File: src/rtl/vga_pixel_sink_if.sv
// Pixel-write bus shared by every draw engine: one (x, y, colour) write per
// cycle while vga_write is high.
interface vga_pixel_sink_if;
    logic [7:0] vga_x;
    logic [6:0] vga_y;
    logic [2:0] vga_colour;
    logic       vga_write;

    modport master (output vga_x, output vga_y, output vga_colour, output vga_write);
    modport slave  (input  vga_x, input  vga_y, input  vga_colour, input  vga_write);
endinterface

File: src/rtl/vga_pixel_sink.sv
// Range-checks and buffers single-pixel writes, drains them into the 160x120
// framebuffer write port, and owns a full-screen clear engine that preempts the FIFO.
module vga_pixel_sink #(
    parameter int         FIFO_DEPTH   = 4,
    parameter logic [2:0] CLEAR_COLOUR = 3'd0
) (
    input  logic                    clock,
    input  logic                    reset,
    vga_pixel_sink_if.slave         pix,
    input  logic                    clear_start,
    output logic                    clear_done,
    output logic                    busy,
    output logic [14:0]             fb_addr,
    output logic [2:0]              fb_data,
    output logic                    fb_we,
    output logic                    overflow,
    output logic                    oob
);

    localparam int          PTR_W      = $clog2(FIFO_DEPTH);
    localparam int          CNT_W      = PTR_W + 1;
    localparam logic [14:0] LAST_PIXEL = 15'd19199;

    typedef enum logic [1:0] {ST_IDLE, ST_CLEAR, ST_DONE} state_t;

    typedef struct packed {
        logic [14:0] addr;
        logic [2:0]  colour;
    } entry_t;

    state_t               state_q, state_d;
    logic [14:0]          clear_cnt_q, clear_cnt_d;
    logic [PTR_W-1:0]     wr_ptr_q, wr_ptr_d;
    logic [PTR_W-1:0]     rd_ptr_q, rd_ptr_d;
    logic [CNT_W-1:0]     count_q, count_d;
    logic [14:0]          fb_addr_q, fb_addr_d;
    logic [2:0]           fb_data_q, fb_data_d;
    logic                 fb_we_q, fb_we_d;
    logic                 clear_done_q, clear_done_d;
    logic                 busy_q, busy_d;
    logic                 overflow_q, overflow_d;
    logic                 oob_q, oob_d;

    entry_t               fifo_mem [FIFO_DEPTH];
    entry_t               entry_in;
    entry_t               head;
    logic [14:0]          pix_addr;
    logic                 in_range;
    logic                 full;
    logic                 push;
    logic                 pop;

    // y*160 + x as two shifts and an add; every term is widened to 15 bits first.
    assign pix_addr = {1'b0, pix.vga_y, 7'd0} + {3'b0, pix.vga_y, 5'd0} + {7'd0, pix.vga_x};
    assign in_range = (pix.vga_x <= 8'd159) && (pix.vga_y <= 7'd119);
    assign entry_in = '{addr: pix_addr, colour: pix.vga_colour};
    assign head     = fifo_mem[rd_ptr_q];

    assign full = (count_q == CNT_W'(FIFO_DEPTH));
    assign pop  = (state_q == ST_IDLE) && (count_q != '0);
    assign push = pix.vga_write && in_range && (!full || pop);

    always_comb begin
        // NOTE: every always_comb output gets a default first, so no path can infer a latch.
        wr_ptr_d = wr_ptr_q;
        rd_ptr_d = rd_ptr_q;
        count_d  = count_q;
        if (push) wr_ptr_d = wr_ptr_q + 1'b1;
        if (pop)  rd_ptr_d = rd_ptr_q + 1'b1;
        unique case ({push, pop})
            2'b10:   count_d = count_q + 1'b1;
            2'b01:   count_d = count_q - 1'b1;
            default: count_d = count_q;
        endcase
    end

    always_comb begin
        overflow_d = overflow_q | (pix.vga_write && in_range && full && !pop);
        oob_d      = oob_q | (pix.vga_write && !in_range);
    end

    always_comb begin
        state_d = state_q;
        unique case (state_q)
            ST_IDLE:  if (clear_start) state_d = ST_CLEAR;
            ST_CLEAR: if (clear_cnt_q == LAST_PIXEL) state_d = ST_DONE;
            ST_DONE:  state_d = ST_IDLE;
            default:  state_d = ST_IDLE;
        endcase
    end

    // clear_done is registered together with the last clear write, so it is
    // high during the DONE state.
    always_comb begin
        fb_addr_d    = fb_addr_q;
        fb_data_d    = fb_data_q;
        fb_we_d      = 1'b0;
        clear_done_d = 1'b0;
        clear_cnt_d  = clear_cnt_q;
        unique case (state_q)
            ST_IDLE: begin
                if (clear_start) clear_cnt_d = '0;
                if (pop) begin
                    fb_addr_d = head.addr;
                    fb_data_d = head.colour;
                    fb_we_d   = 1'b1;
                end
            end
            ST_CLEAR: begin
                fb_addr_d = clear_cnt_q;
                fb_data_d = CLEAR_COLOUR;
                fb_we_d   = 1'b1;
                if (clear_cnt_q == LAST_PIXEL) clear_done_d = 1'b1;
                else                           clear_cnt_d  = clear_cnt_q + 15'd1;
            end
            default: ;
        endcase
        busy_d = (state_d != ST_IDLE) || (count_d != '0);
    end

    always_ff @(posedge clock) begin
        // NOTE: sequential state uses non-blocking assignments so every flop samples pre-edge values.
        if (reset) begin
            state_q      <= ST_IDLE;
            clear_cnt_q  <= '0;
            wr_ptr_q     <= '0;
            rd_ptr_q     <= '0;
            count_q      <= '0;
            fb_addr_q    <= '0;
            fb_data_q    <= '0;
            fb_we_q      <= 1'b0;
            clear_done_q <= 1'b0;
            busy_q       <= 1'b0;
            overflow_q   <= 1'b0;
            oob_q        <= 1'b0;
        end else begin
            state_q      <= state_d;
            clear_cnt_q  <= clear_cnt_d;
            wr_ptr_q     <= wr_ptr_d;
            rd_ptr_q     <= rd_ptr_d;
            count_q      <= count_d;
            fb_addr_q    <= fb_addr_d;
            fb_data_q    <= fb_data_d;
            fb_we_q      <= fb_we_d;
            clear_done_q <= clear_done_d;
            busy_q       <= busy_d;
            overflow_q   <= overflow_d;
            oob_q        <= oob_d;
        end
    end

    // NOTE: FIFO storage is not reset; resetting the pointers and count is enough to empty it.
    always_ff @(posedge clock) begin
        if (push) fifo_mem[wr_ptr_q] <= entry_in;
    end

    assign fb_addr    = fb_addr_q;
    assign fb_data    = fb_data_q;
    assign fb_we      = fb_we_q;
    assign clear_done = clear_done_q;
    assign busy       = busy_q;
    assign overflow   = overflow_q;
    assign oob        = oob_q;

endmodule

File: src/flat_wrapper.sv
// flat-port wrapper written by rule: the top's interface ports become plain ports
module vga_pixel_sink_flat 
#(
    parameter int         FIFO_DEPTH   = 4,
    parameter logic [2:0] CLEAR_COLOUR = 3'd0
)
  (clock, reset, clear_start, clear_done, busy, fb_addr, fb_data, fb_we, overflow, oob, pix_vga_x, pix_vga_y, pix_vga_colour, pix_vga_write);
  vga_pixel_sink_if pix_i ();
  input  logic clock;
  input  logic reset;
  input  logic clear_start;
  output logic clear_done;
  output logic busy;
  output logic [14:0] fb_addr;
  output logic [2:0] fb_data;
  output logic fb_we;
  output logic overflow;
  output logic oob;
  input wire logic [$bits(pix_i.vga_x)-1:0] pix_vga_x;
  input wire logic [$bits(pix_i.vga_y)-1:0] pix_vga_y;
  input wire logic [$bits(pix_i.vga_colour)-1:0] pix_vga_colour;
  input wire logic [$bits(pix_i.vga_write)-1:0] pix_vga_write;
  assign pix_i.vga_x = pix_vga_x;
  assign pix_i.vga_y = pix_vga_y;
  assign pix_i.vga_colour = pix_vga_colour;
  assign pix_i.vga_write = pix_vga_write;
  vga_pixel_sink #(.FIFO_DEPTH(FIFO_DEPTH), .CLEAR_COLOUR(CLEAR_COLOUR)) u_core (.clock(clock), .reset(reset), .pix(pix_i), .clear_start(clear_start), .clear_done(clear_done), .busy(busy), .fb_addr(fb_addr), .fb_data(fb_data), .fb_we(fb_we), .overflow(overflow), .oob(oob));
endmodule
File: config.mk
export PLATFORM = asap7
export DESIGN_NAME = vga_pixel_sink_flat
export DESIGN_NICKNAME = d
export VERILOG_FILES = /design/src/rtl/vga_pixel_sink_if.sv /design/src/rtl/vga_pixel_sink.sv /design/src/flat_wrapper.sv
export SDC_FILE = /design/constraint.sdc
export NUM_CORES = 1
export LEC_CHECK = 0
export BUFFER_PORTS_ARGS = -buffer_cell BUFx2_ASAP7_75t_R
export CAP_MARGIN = 20
export CORE_AREA = 1 1 14.5 14.7
export CORNER = BC
export CTS_CLUSTER_DIAMETER = 10
export DETAILED_ROUTE_END_ITERATION = 6
export DIE_AREA = 0 0 15.5 15.7
export GPL_TIMING_DRIVEN = 1
export PLACE_DENSITY = 0.84
export SYNTH_ARGS = -nofsm -noshare
export SYNTH_HDL_FRONTEND = slang
export SYNTH_SLANG_ARGS = --single-unit
File: constraint.sdc
# times in ps, capacitances in fF
create_clock -name clock -period 360 [get_ports clock]
set_input_delay 0 -clock clock [delete_from_list [all_inputs] [get_ports clock]]
set_output_delay 0 -clock clock [all_outputs]
set_load 2 [all_outputs]
==> results of run 1 <==
where the power goes:
| part | total [mW] | internal [mW] | leakage (nW) | switching (mW) |
|---|---|---|---|---|
| Clock | 0.627 | 0.405 | 5.26 | 0.222 |
| Combinational | 0.506 | 0.296 | 43.3 | 0.211 |
| Sequential | 0.822 | 0.724 | 18.5 | 0.0984 |
| Total | 1.96 | 1.42 | 67.1 | 0.531 |
through the flow:
step,cells,util (%),total power [mW]
floorplan,740,-,1.26
global route,949,59.6,2.01
detailed placement,843,53.6,1.31
global placement,843,53.6,1.30
finish,949,59.6,1.96
CTS,947,59.6,1.96
sequential cells by signal (all words and copies together), names as in the netlist, named ones only:
register and count:
u_core.busy 1, u_core.fifo_mem 72, u_core.oob 1, u_core.fb_we 1, u_core.clear_cnt_q 15, u_core.overflow 1, u_core.count_q 3, u_core.clear_done 1
u_core.wr_ptr_q 2, u_core.fb_data 3, u_core.rd_ptr_q 2, u_core.fb_addr 15, u_core.state_q 2
metal layers:
metal | part of all wire [%] | vias to the layer above
M7 | 0 | -
M6 | 0 | 0
M5 | 2.1 | 0
M4 | 9.5 | 36
M3 | 50 | 335
M2 | 38 | 3537
M1 | - | 2704
cells in the final DEF (no fill, tap or decap), types with 2 or more instances in the layout:
| cell | instances |
|---|---|
| OR3x1 | 17 |
| AND5x1 | 5 |
| NOR3x1 | 2 |
| AO32x1 | 4 |
| BUFx2 | 120 |
| NOR2x1 | 29 |
| XOR2x2 | 3 |
| AO21x1 | 39 |
| INVx1 | 95 |
| XNOR2x2 | 10 |
| AOI21x1 | 7 |
| AO211x2 | 4 |
| OR4x1 | 15 |
| BUFx4f | 2 |
| DFFHQNx1 | 120 |
| AOI221x1 | 2 |
| BUFx12 | 2 |
| OAI21x1 | 35 |
| AND2x2 | 9 |
| OR5x1 | 3 |
| OA211x2 | 38 |
| NAND2x1 | 99 |
| OR2x2 | 7 |
| FAx1 | 4 |
| AND3x1 | 37 |
| INVx3 | 5 |
| BUFx3 | 5 |
| OA31x2 | 7 |
| AND4x1 | 7 |
| BUFx24 | 2 |
| BUFx10 | 16 |
| AO31x2 | 9 |
| OA21x2 | 74 |
worst min path at each step:
stage / from / endpoint / slack, ps
floorplan: pix_vga_colour[2] / u_core.fifo_mem[1][2] / 4
global placement: pix_vga_colour[1] / u_core.fifo_mem[1][1] / 19
detailed placement: pix_vga_colour[1] / u_core.fifo_mem[1][1] / 20
CTS: pix_vga_y[4] / u_core.fifo_mem[1][15] / 0.8
global route: pix_vga_y[4] / u_core.fifo_mem[1][15] / 0.2
finish: pix_vga_y[2] / u_core.fifo_mem[1][16] / 2
cell usage after synthesis (9+ instances only):
master / count
DFFHQNx1: 121
NAND2x1: 99
INVx1: 95
OA21x2: 74
AO21x1: 39
OA211x2: 38
AND3x1: 37
OAI21x1: 35
BUFx2: 30
NOR2x1: 29
OR3x1: 17
OR4x1: 15
BUFx3: 11
XNOR2x2: 10
AND2x2: 9
AO31x2: 9
worst max-delay path, delay by kind of cell, from the launching register on:
kind                   cells  cell delay, ps
and+or+nand+nor            4             113
DFF                        1              41
AOI/OAI and AO/OA          1              17
buffers and inverters      3              78
area by class of cell:
type	count	area share, %
Timing Repair Buffer	124	8.48
Sequential cell	121	32.6
Multi-Input combinational cell	476	47.1
Clock inverter	7	0.539
Clock buffer	25	4.70
Inverter	96	3.89
Tap cell	100	2.69
cells by family (layout without fill, tap and decap cells):
kind of cell	Yosys count	after routing	share of synthesized area, %
XOR/XNOR	13	13	2.21
AO/OA/AOI/OAI	224	224	28.0
AND/OR/NAND/NOR	235	235	22.9
adder cells (fa/ha/maj)	4	4	0.864
buffers and inverters	143	252	8.66
flip-flops	121	121	37.4
==> impl_metrics.yaml, run 1 <==
run_status:
  run_status: "finished clean"
critical_path:
  required_ps: 416
  cp-end-kind: "flip-flop"
  r2r-start: "u_core.state_q[1]"
  critPathArrivalTime_ps: 319
  critPathLaunchType: "flip-flop"
  worstPathMaxFanout: 21
  cp_slowest_cell: "AND4x1"
  worstSetupPathType: "flip-flop to flip-flop"
  timing.rr.end: "u_core.fifo_mem[1][5]"
  crit_path_end: "u_core.fifo_mem[1][5]"
  crit_path_max_incr_delay_ps: 46
  crit_chain: "BUFx3, AND2x2, OR3x1, AND4x1, BUFx3, NOR2x1, AO21x1, BUFx2"
  critPathLaunch: "u_core.state_q[1]"
  crit_top_cell: "BUFx3"
  reg2reg_depth: 8
  rrSetupSlack_ps: 96
sta:
  final-hold-violation-count: 0
  worst_pin_slew_ps: 155
  min_period_ps: 264
  slew_violations: 0
  fin_setup_tns_ps: 0
  rsz0062_at_grt: "no"
  max_clock_freq_mhz: 3790
  slew_headroom_pct: 51.6
  clock_skew_ps: 5.40
  hold_slack_ps: 1.70
  worst_slack_ps: 96.3
  fin_crit_sh_pct: 73.2
  finalSetupViolCount: 0
floorplan:
  die-area_um2: 243
  pin_count: 45
  die_w_um: 15.5
  core_um2: 182
  initial_utilization_pct: 52.0
  die_h_um: 15.7
  row_count: 50
detailed_routing:
  num_vias: 6612
  drt-initial-drc-count: 132
  drc: 0
  drt-m2-wl_um: 659
  m4_length_um: 163
  drt-total-wl_um: 1710
  antenna_left: 0
  viasPerCell: 6.97
  first_pass_iters: 4
  route.m3.wl_um: 852
  wl_per_cell_um: 1.80
grt:
  grt_util_m3_pct: 17.9
  gr-usage-m2_pct: 20.6
  grt_pass1_vias: 6090
  grt_first_pass_wirelength_um: 2830
  grt_overflow_total: 0
  grtUsageTotal_pct: 8.82
  grt_start_max_net_pins: 45
  busiest_layer: "M2"
  groute.layer.m4.usage_pct: 2.04
synthesis:
  yosysTopAreaCellShare_pct: 37.4
  synth_flop_cell: "DFFHQNx1"
  avgSynthCellArea_um2: 0.128
  async_reset_ff_share_pct: 0
  ys_types: 41
  ys_warn_count: 1
  syn_nets: 766
  yosys.area.top_type: "DFFHQNx1"
  yosysSeqAreaShare_pct: 37.4
  synthesis.area_um2: 94.4
  synthCells: 740
  synth_area_leaders: "DFFHQNx1, NAND2x1, OA21x2, OA211x2, INVx1"
  ys_ff_latch: 121
place:
  dpl_worst_slack_ps: 70.3
  hpwl_um: 1150
  dpl_cell_area_um2: 97.2
  portBuffers: 44
  routabilityCongestion: 0.610
clock_network:
  cts_tree: "built"
  clk_latency_ps: 63
  cts-root-buf: "BUFx4"
  cts_made_buffers: 17
  cts.path.max_buffers: 2
  clk_pin_slew_ps: 11
  postCtsHoldBufs: 72
  cts_sinks: 121
  postCtsSetupBuffers: 0
  h-tree-depth: 4
  cts.repair.resized: 0
worst_hold_path:
  hp-class: "input pin to flip-flop"
  holdPathStages: 5
final_layout:
  filler_cell_count: 870
  area_growth_syn_to_layout_pct: 14.6
  antenna_cells: 0
  finalNetCount: 862
  final_area_um2: 108
  multi_input_area_um2: 51.0
  seqCellArea_um2: 35.3
  final_layout_size_suffix_gt1_share_pct: 38.2
pwr:
  ir_drop_v: 0.00488
  p_per_area_nw_per_um2: 18100
  power.leakage_nw: 67.1
run:
  maxCapViolCount: 0
No activity file was read; power rests on OpenSTA's default activity.
==> inputs of run 2 (changes only) <==
- ABC_AREA: not set -> 1
- CORE_AREA: 1 1 14.5 14.7 -> 1 1 14.2 14.4
- DIE_AREA: 0 0 15.5 15.7 -> 0 0 15.2 15.4
- clock period: 360 -> 250 ps (I/O delays scaled with it)
==> run 2 against run 1 <==
Net effect: sequential share of layout area is 0.98 points higher; utilization grew 0.87 points; cell count down 1.9%; synthesized cell count decreased by 5.1%; worst setup slack worse by 77 ps; critical path type unchanged.
==> impl_metrics.yaml, run 2 <==
grt:
  grtUsageTotal_pct: 8.55
  grt_start_max_net_pins: 42
  grt_pass1_vias: 5740
  grt_overflow_total: 0
  grt_first_pass_wirelength_um: 2620
floorplan:
  initial_utilization_pct: 51.6
  pin_count: 45
  die_h_um: 15.4
  core_um2: 174
  die_w_um: 15.2
  die-area_um2: 234
  row_count: 49
critical_path:
  critPathArrivalTime_ps: 283
  required_ps: 303
  critPathLaunchType: "flip-flop"
  reg2reg_depth: 9
  rrSetupSlack_ps: 19
  cp-end-kind: "flip-flop"
  worstSetupPathType: "flip-flop to flip-flop"
  worstPathMaxFanout: 10
pwr:
  p_clk_share_pct: 29.9
  power.leakage_nw: 65.9
  p_per_area_nw_per_um2: 29000
  p_seq_share_pct: 38.9
  ir_drop_v: 0.00805
  power.switching_uw: 925
  p_total_mw: 3.04
  power.internal_mw: 2.12
  comb_power_share_pct: 31.2
  p_sw_share_pct: 30.4
synthesis:
  yosys.area.top_type: "DFFHQNx1"
  ys_ff_latch: 121
  yosysSeqAreaShare_pct: 39.4
  avgSynthCellArea_um2: 0.128
  synth_common_cells: "DFFHQNx1, NAND2x1, NOR2x1"
  synth_flop_cell: "DFFHQNx1"
  synth_area_leaders: "DFFHQNx1, NAND2x1, NOR2x1, AOI21x1, AO21x1"
  async_reset_ff_share_pct: 0
  syn_nets: 728
  yosysTopAreaCellShare_pct: 39.4
  ys_types: 36
  ys_warn_count: 1
  synthesis.area_um2: 89.6
  post-synth-top-count-cell: "DFFHQNx1"
  synthCells: 702
run:
  maxCapViolCount: 0
final_layout:
  antenna_cells: 0
  final_cell_mix: "DFFHQNx1, BUFx2, NAND2x1, NOR2x1, INVx1"
  filler_cell_count: 867
  area_growth_syn_to_layout_pct: 17.3
  finalNetCount: 846
  layout_commonest_cell: "DFFHQNx1"
  final_layout_size_suffix_gt1_share_pct: 31.1
  largest_register_ffs: 72
  regMostFlops: "u_core.fifo_mem"
clock_network:
  cts_tree: "built"
  clk_latency_ps: 61
  cts_sinks: 121
  h-tree-depth: 4
  clk_pin_slew_ps: 10
  cts.path.max_buffers: 2
  cts-root-buf: "BUFx4"
  cts_made_buffers: 17
  cts.repair.resized: 0
detailed_routing:
  drt-total-wl_um: 1560
  drt-initial-drc-count: 167
  drc: 0
  first_pass_iters: 3
  num_vias: 6077
  wl_per_cell_um: 1.68
  viasPerCell: 6.53
  antenna_left: 0
place:
  portBuffers: 44
  hpwl_um: 1090
  routabilityCongestion: 0.538
sta:
  finalSetupViolCount: 0
  max_clock_freq_mhz: 4330
  clock_skew_ps: 3.39
  fin_setup_tns_ps: 0
  final-hold-violation-count: 0
  slew_violations: 0
  min_period_ps: 231
  worst_pin_slew_ps: 114
  fin_crit_sh_pct: 92.4
  rsz0062_at_grt: "no"
  slew_headroom_pct: 64.5
worst_hold_path:
  holdPathStages: 6
  hp-class: "input pin to flip-flop"
run_status:
  run_status: "finished clean"
## run 2: metal layers
metal / share of wire, % / GRT usage (%) / vias up / wire, um
M7: 0 / 0 / - / 0
M1: - / - / 2516 / -
M5: 2.5 / 2.68 / 0 / 39
M6: 0 / 0 / 0 / 0
M2: 38 / 18.8 / 3244 / 596
M4: 7.7 / 2.14 / 44 / 121
M3: 52 / 17.9 / 273 / 806
## run 2: metrics by stage
step	std cells	instance area (um2)	worst slack [ps]	util [%]	hold slack (ps)
3_3_place_gp	829	94.2	15.3	54.3	19.4
6_report	931	105	19.1	60.5	1.88
5_1_grt	931	105	13.7	60.5	0.758
2_1_floorplan	702	89.6	38.9	-	3.58
3_5_place_dp	829	94.2	11.8	54.3	19.6
4_1_cts	931	105	22.9	60.5	0.307
## run 2: kinds of logic (layout without fill, tap and decap cells)
family | Yosys count | count (layout) | share of synthesized area, %
flip-flops | 121 | 121 | 39.4
buffers and inverters | 117 | 248 | 7.84
XOR/XNOR | 18 | 18 | 3.22
adder cells (fa/ha/maj) | 5 | 5 | 1.06
AND/OR/NAND/NOR | 244 | 244 | 25.1
AO/OA/AOI/OAI | 197 | 197 | 23.4
## run 2: final cells by class
type / instances / area [um2] / area share (%)
clock buffers: 30 / 5.58 / 5.32
clock inverters: 2 / 0.146 / 0.139
inverters: 84 / 3.73 / 3.55
multi-input cells: 464 / 47.3 / 45.0
flip-flops and latches: 121 / 35.3 / 33.6
well taps: 98 / 2.86 / 2.72
repair buffers: 132 / 10.2 / 9.69
## run 2: worst max-delay path, cell delays in order, from the launching register on
cell and delay, ps:
DFFHQNx1 46, AND2x2 26, NAND3x1 19, NAND2x2 15, INVx2 9, AND3x2 35, INVx1 26, AND2x2 24
AOI21x1 8, BUFx2 13
## run 2: worst paths after layout
kind / start / endpoint
max: u_core.count_q[0] / u_core.fifo_mem[2][17]
min: pix_vga_write / u_core.count_q[0]
max reg2reg: u_core.count_q[0] / u_core.fifo_mem[2][17]
min reg2reg: u_core.clear_cnt_q[12] / u_core.clear_cnt_q[12]
## run 2: power groups by stage
stage	Clock [mW]	Sequential, mW	Combinational, mW
after CTS	0.916	1.19	0.950
after global placement	0	1.21	0.895
after floorplan	0	1.20	0.790
after detailed placement	0	1.21	0.901
final	0.910	1.18	0.949
after global routing	0.940	1.19	0.995
## run 2: timing repair
item,CTS,global route
endpoints found under the setup margin,0,0
hold buffers,70,0
setup buffers,0,0
hold endpoints to repair,93,0
==> inputs of run 3 (changes only) <==
- CELL_PAD_IN_SITES_DETAIL_PLACEMENT: not set -> 1
- CELL_PAD_IN_SITES_GLOBAL_PLACEMENT: not set -> 1
- CORE_AREA: 1 1 14.2 14.4 -> 1 1 14.7 14.9
- DIE_AREA: 0 0 15.2 15.4 -> 0 0 15.7 15.9
- PLACE_DENSITY: 0.84 -> 0.93
==> run 3 against run 2 <==
Net effect: largest power group unchanged; highest routed layer unchanged; clock power is 1% lower; worst hold slack better by 0.52 ps; utilization shrank 4.6 points.
==> impl_metrics.yaml, run 3 (synthesis results as in run 2) <==
critical_path:
  critPathBufInv: 1
  reg2reg_depth: 8
  critPathArrivalTime_ps: 287
  worstSetupPathType: "flip-flop to flip-flop"
  timing.rr.end: "u_core.fifo_mem[3][15]"
  rrSetupSlack_ps: 14
  r2r-start: "u_core.count_q[0]"
  worstPathMaxFanout: 12
  cp-end-kind: "flip-flop"
  crit_chain: "AND2x2, NAND3x1, NAND2x2, NOR2x2, AND2x2, INVx1, AND2x2, AOI21x1"
  critPathLaunchType: "flip-flop"
  crit_cells: 8
  crit_path_max_incr_delay_ps: 47
  cpLargestDelayFamily: "simple AND/OR/NAND/NOR gates"
  cp_slowest_cell: "DFFHQNx1"
  required_ps: 301
  crit_top_cell: "AND2x2"
place:
  dpl_cell_area_um2: 94.3
  routabilityCongestion: 0.564
  dpl_worst_slack_ps: 9.58
  portBuffers: 44
  hpwl_um: 1310
detailed_routing:
  drt-m2-wl_um: 703
  route.m3.wl_um: 1100
  num_vias: 6417
  drt-initial-drc-count: 89
  drt-total-wl_um: 1960
  drc: 0
  viasPerCell: 6.85
  first_pass_iters: 4
  m4_length_um: 124
  wl_per_cell_um: 2.09
  antenna_left: 0
pwr:
  power.leakage_nw: 66.0
  power.internal_mw: 2.11
  p_per_area_nw_per_um2: 29100
  power.switching_uw: 960
  p_sw_share_pct: 31.3
  p_seq_share_pct: 38.9
  ir_drop_v: 0.00723
  comb_power_share_pct: 31.9
  p_clk_share_pct: 29.3
final_layout:
  filler_cell_count: 1323
  regMostFlops: "u_core.fifo_mem"
  finalNetCount: 849
  area_growth_syn_to_layout_pct: 17.5
  layout_commonest_cell: "DFFHQNx1"
  final_cell_mix: "DFFHQNx1, BUFx2, NAND2x1, NOR2x1, INVx1"
  final_area_um2: 105
  antenna_cells: 0
  largest_register_ffs: 72
  final_layout_size_suffix_gt1_share_pct: 31.3
grt:
  grt_first_pass_wirelength_um: 3190
  grt_overflow_total: 0
  grtUsageTotal_pct: 10.1
  grt_start_max_net_pins: 37
  grt_pass1_vias: 6509
clock_network:
  clk_latency_ps: 63
  cts_tree: "built"
  clk_pin_slew_ps: 11
  h-tree-depth: 4
  cts_sinks: 121
  cts.path.max_buffers: 2
  cts-root-buf: "BUFx4"
  cts_made_buffers: 17
  cts.repair.resized: 0
  postCtsSetupBuffers: 0
sta:
  slew_violations: 0
  fin_setup_tns_ps: 0
  min_period_ps: 236
  fin_crit_sh_pct: 94.5
  worst_pin_slew_ps: 101
  worst_slack_ps: 13.8
  final-hold-violation-count: 0
  clock_skew_ps: 4.31
  finalSetupViolCount: 0
  slew_headroom_pct: 68.5
  max_clock_freq_mhz: 4230
  rsz0062_at_grt: "no"
floorplan:
  core_um2: 188
  pin_count: 45
  die-area_um2: 250
  die_w_um: 15.7
  row_count: 51
  die_h_um: 15.9
  initial_utilization_pct: 47.6
worst_hold_path:
  holdPathStages: 6
  holdPathEnd: "u_core.fifo_mem[2][4]"
  min_from: "pix_vga_x[1]"
  hp-class: "input pin to flip-flop"
run:
  maxCapViolCount: 0
run_status:
  run_status: "finished clean"
-- run 3: cell types whose count changed in the layout (fill, tap and decap cells not counted) --
cell,change
BUFx4f,-2
BUFx6f,+1
INVx3,+1
BUFx2,+4
BUFx3,-2
-- run 3: metal layers --
metal | part of all wire, % | track usage [%]
M2 | 36 | 20.2
M5 | 1.9 | 2.08
M7 | 0 | 0
M4 | 6.3 | 2.39
M6 | 0 | 0
M3 | 56 | 23.5
-- run 3: worst max path at each step --
stage	start	endpoint
3_5_place_dp	pix_vga_y[2]	u_core.fifo_mem[0][14]
2_1_floorplan	pix_vga_y[2]	u_core.fifo_mem[0][14]
5_1_grt	u_core.count_q[0]	u_core.fifo_mem[3][15]
6_report	u_core.count_q[0]	u_core.fifo_mem[3][15]
4_1_cts	u_core.count_q[0]	u_core.fifo_mem[3][15]
3_3_place_gp	pix_vga_y[2]	u_core.fifo_mem[1][14]
-- run 3: timing repair --
item | in CTS | in global routing
setup endpoints to repair | 0 | 0
hold endpoints to repair | 86 | 0
hold buffers | 74 | 0
-- run 3: worst min-delay path, stage by stage --
cell and delay, ps:
BUFx2 10, BUFx2 12, BUFx2 12, BUFx2 12
BUFx2 14, AO21x1 15
-- run 3: power groups by stage --
stage | logic, mW | registers (mW) | clock network (mW)
final | 0.977 | 1.19 | 0.897
after global routing | 1.02 | 1.20 | 0.926
after CTS | 0.973 | 1.19 | 0.899
after detailed placement | 0.914 | 1.21 | 0
after global placement | 0.893 | 1.21 | 0
after floorplan | 0.790 | 1.20 | 0
-- run 3: layout make-up --
class	instances	area, um2	share of cell area (%)
multi-input cells	464	47.3	44.9
flip-flops and latches	121	35.3	33.5
clock inverters	3	0.219	0.208
repair buffers	135	10.4	9.92
inverters	84	3.73	3.55
clock buffers	28	5.35	5.08
well taps	102	2.97	2.83
-- run 3: stage by stage --
step	instances	util [%]	total power [mW]	hold WS [ps]
6_report	937	56.0	3.07	2.39
5_1_grt	937	56.0	3.15	1.08
4_1_cts	937	56.0	3.06	1.10
3_5_place_dp	832	50.1	2.13	19.4
3_3_place_gp	832	50.1	2.10	19.2
2_1_floorplan	702	-	1.99	3.58
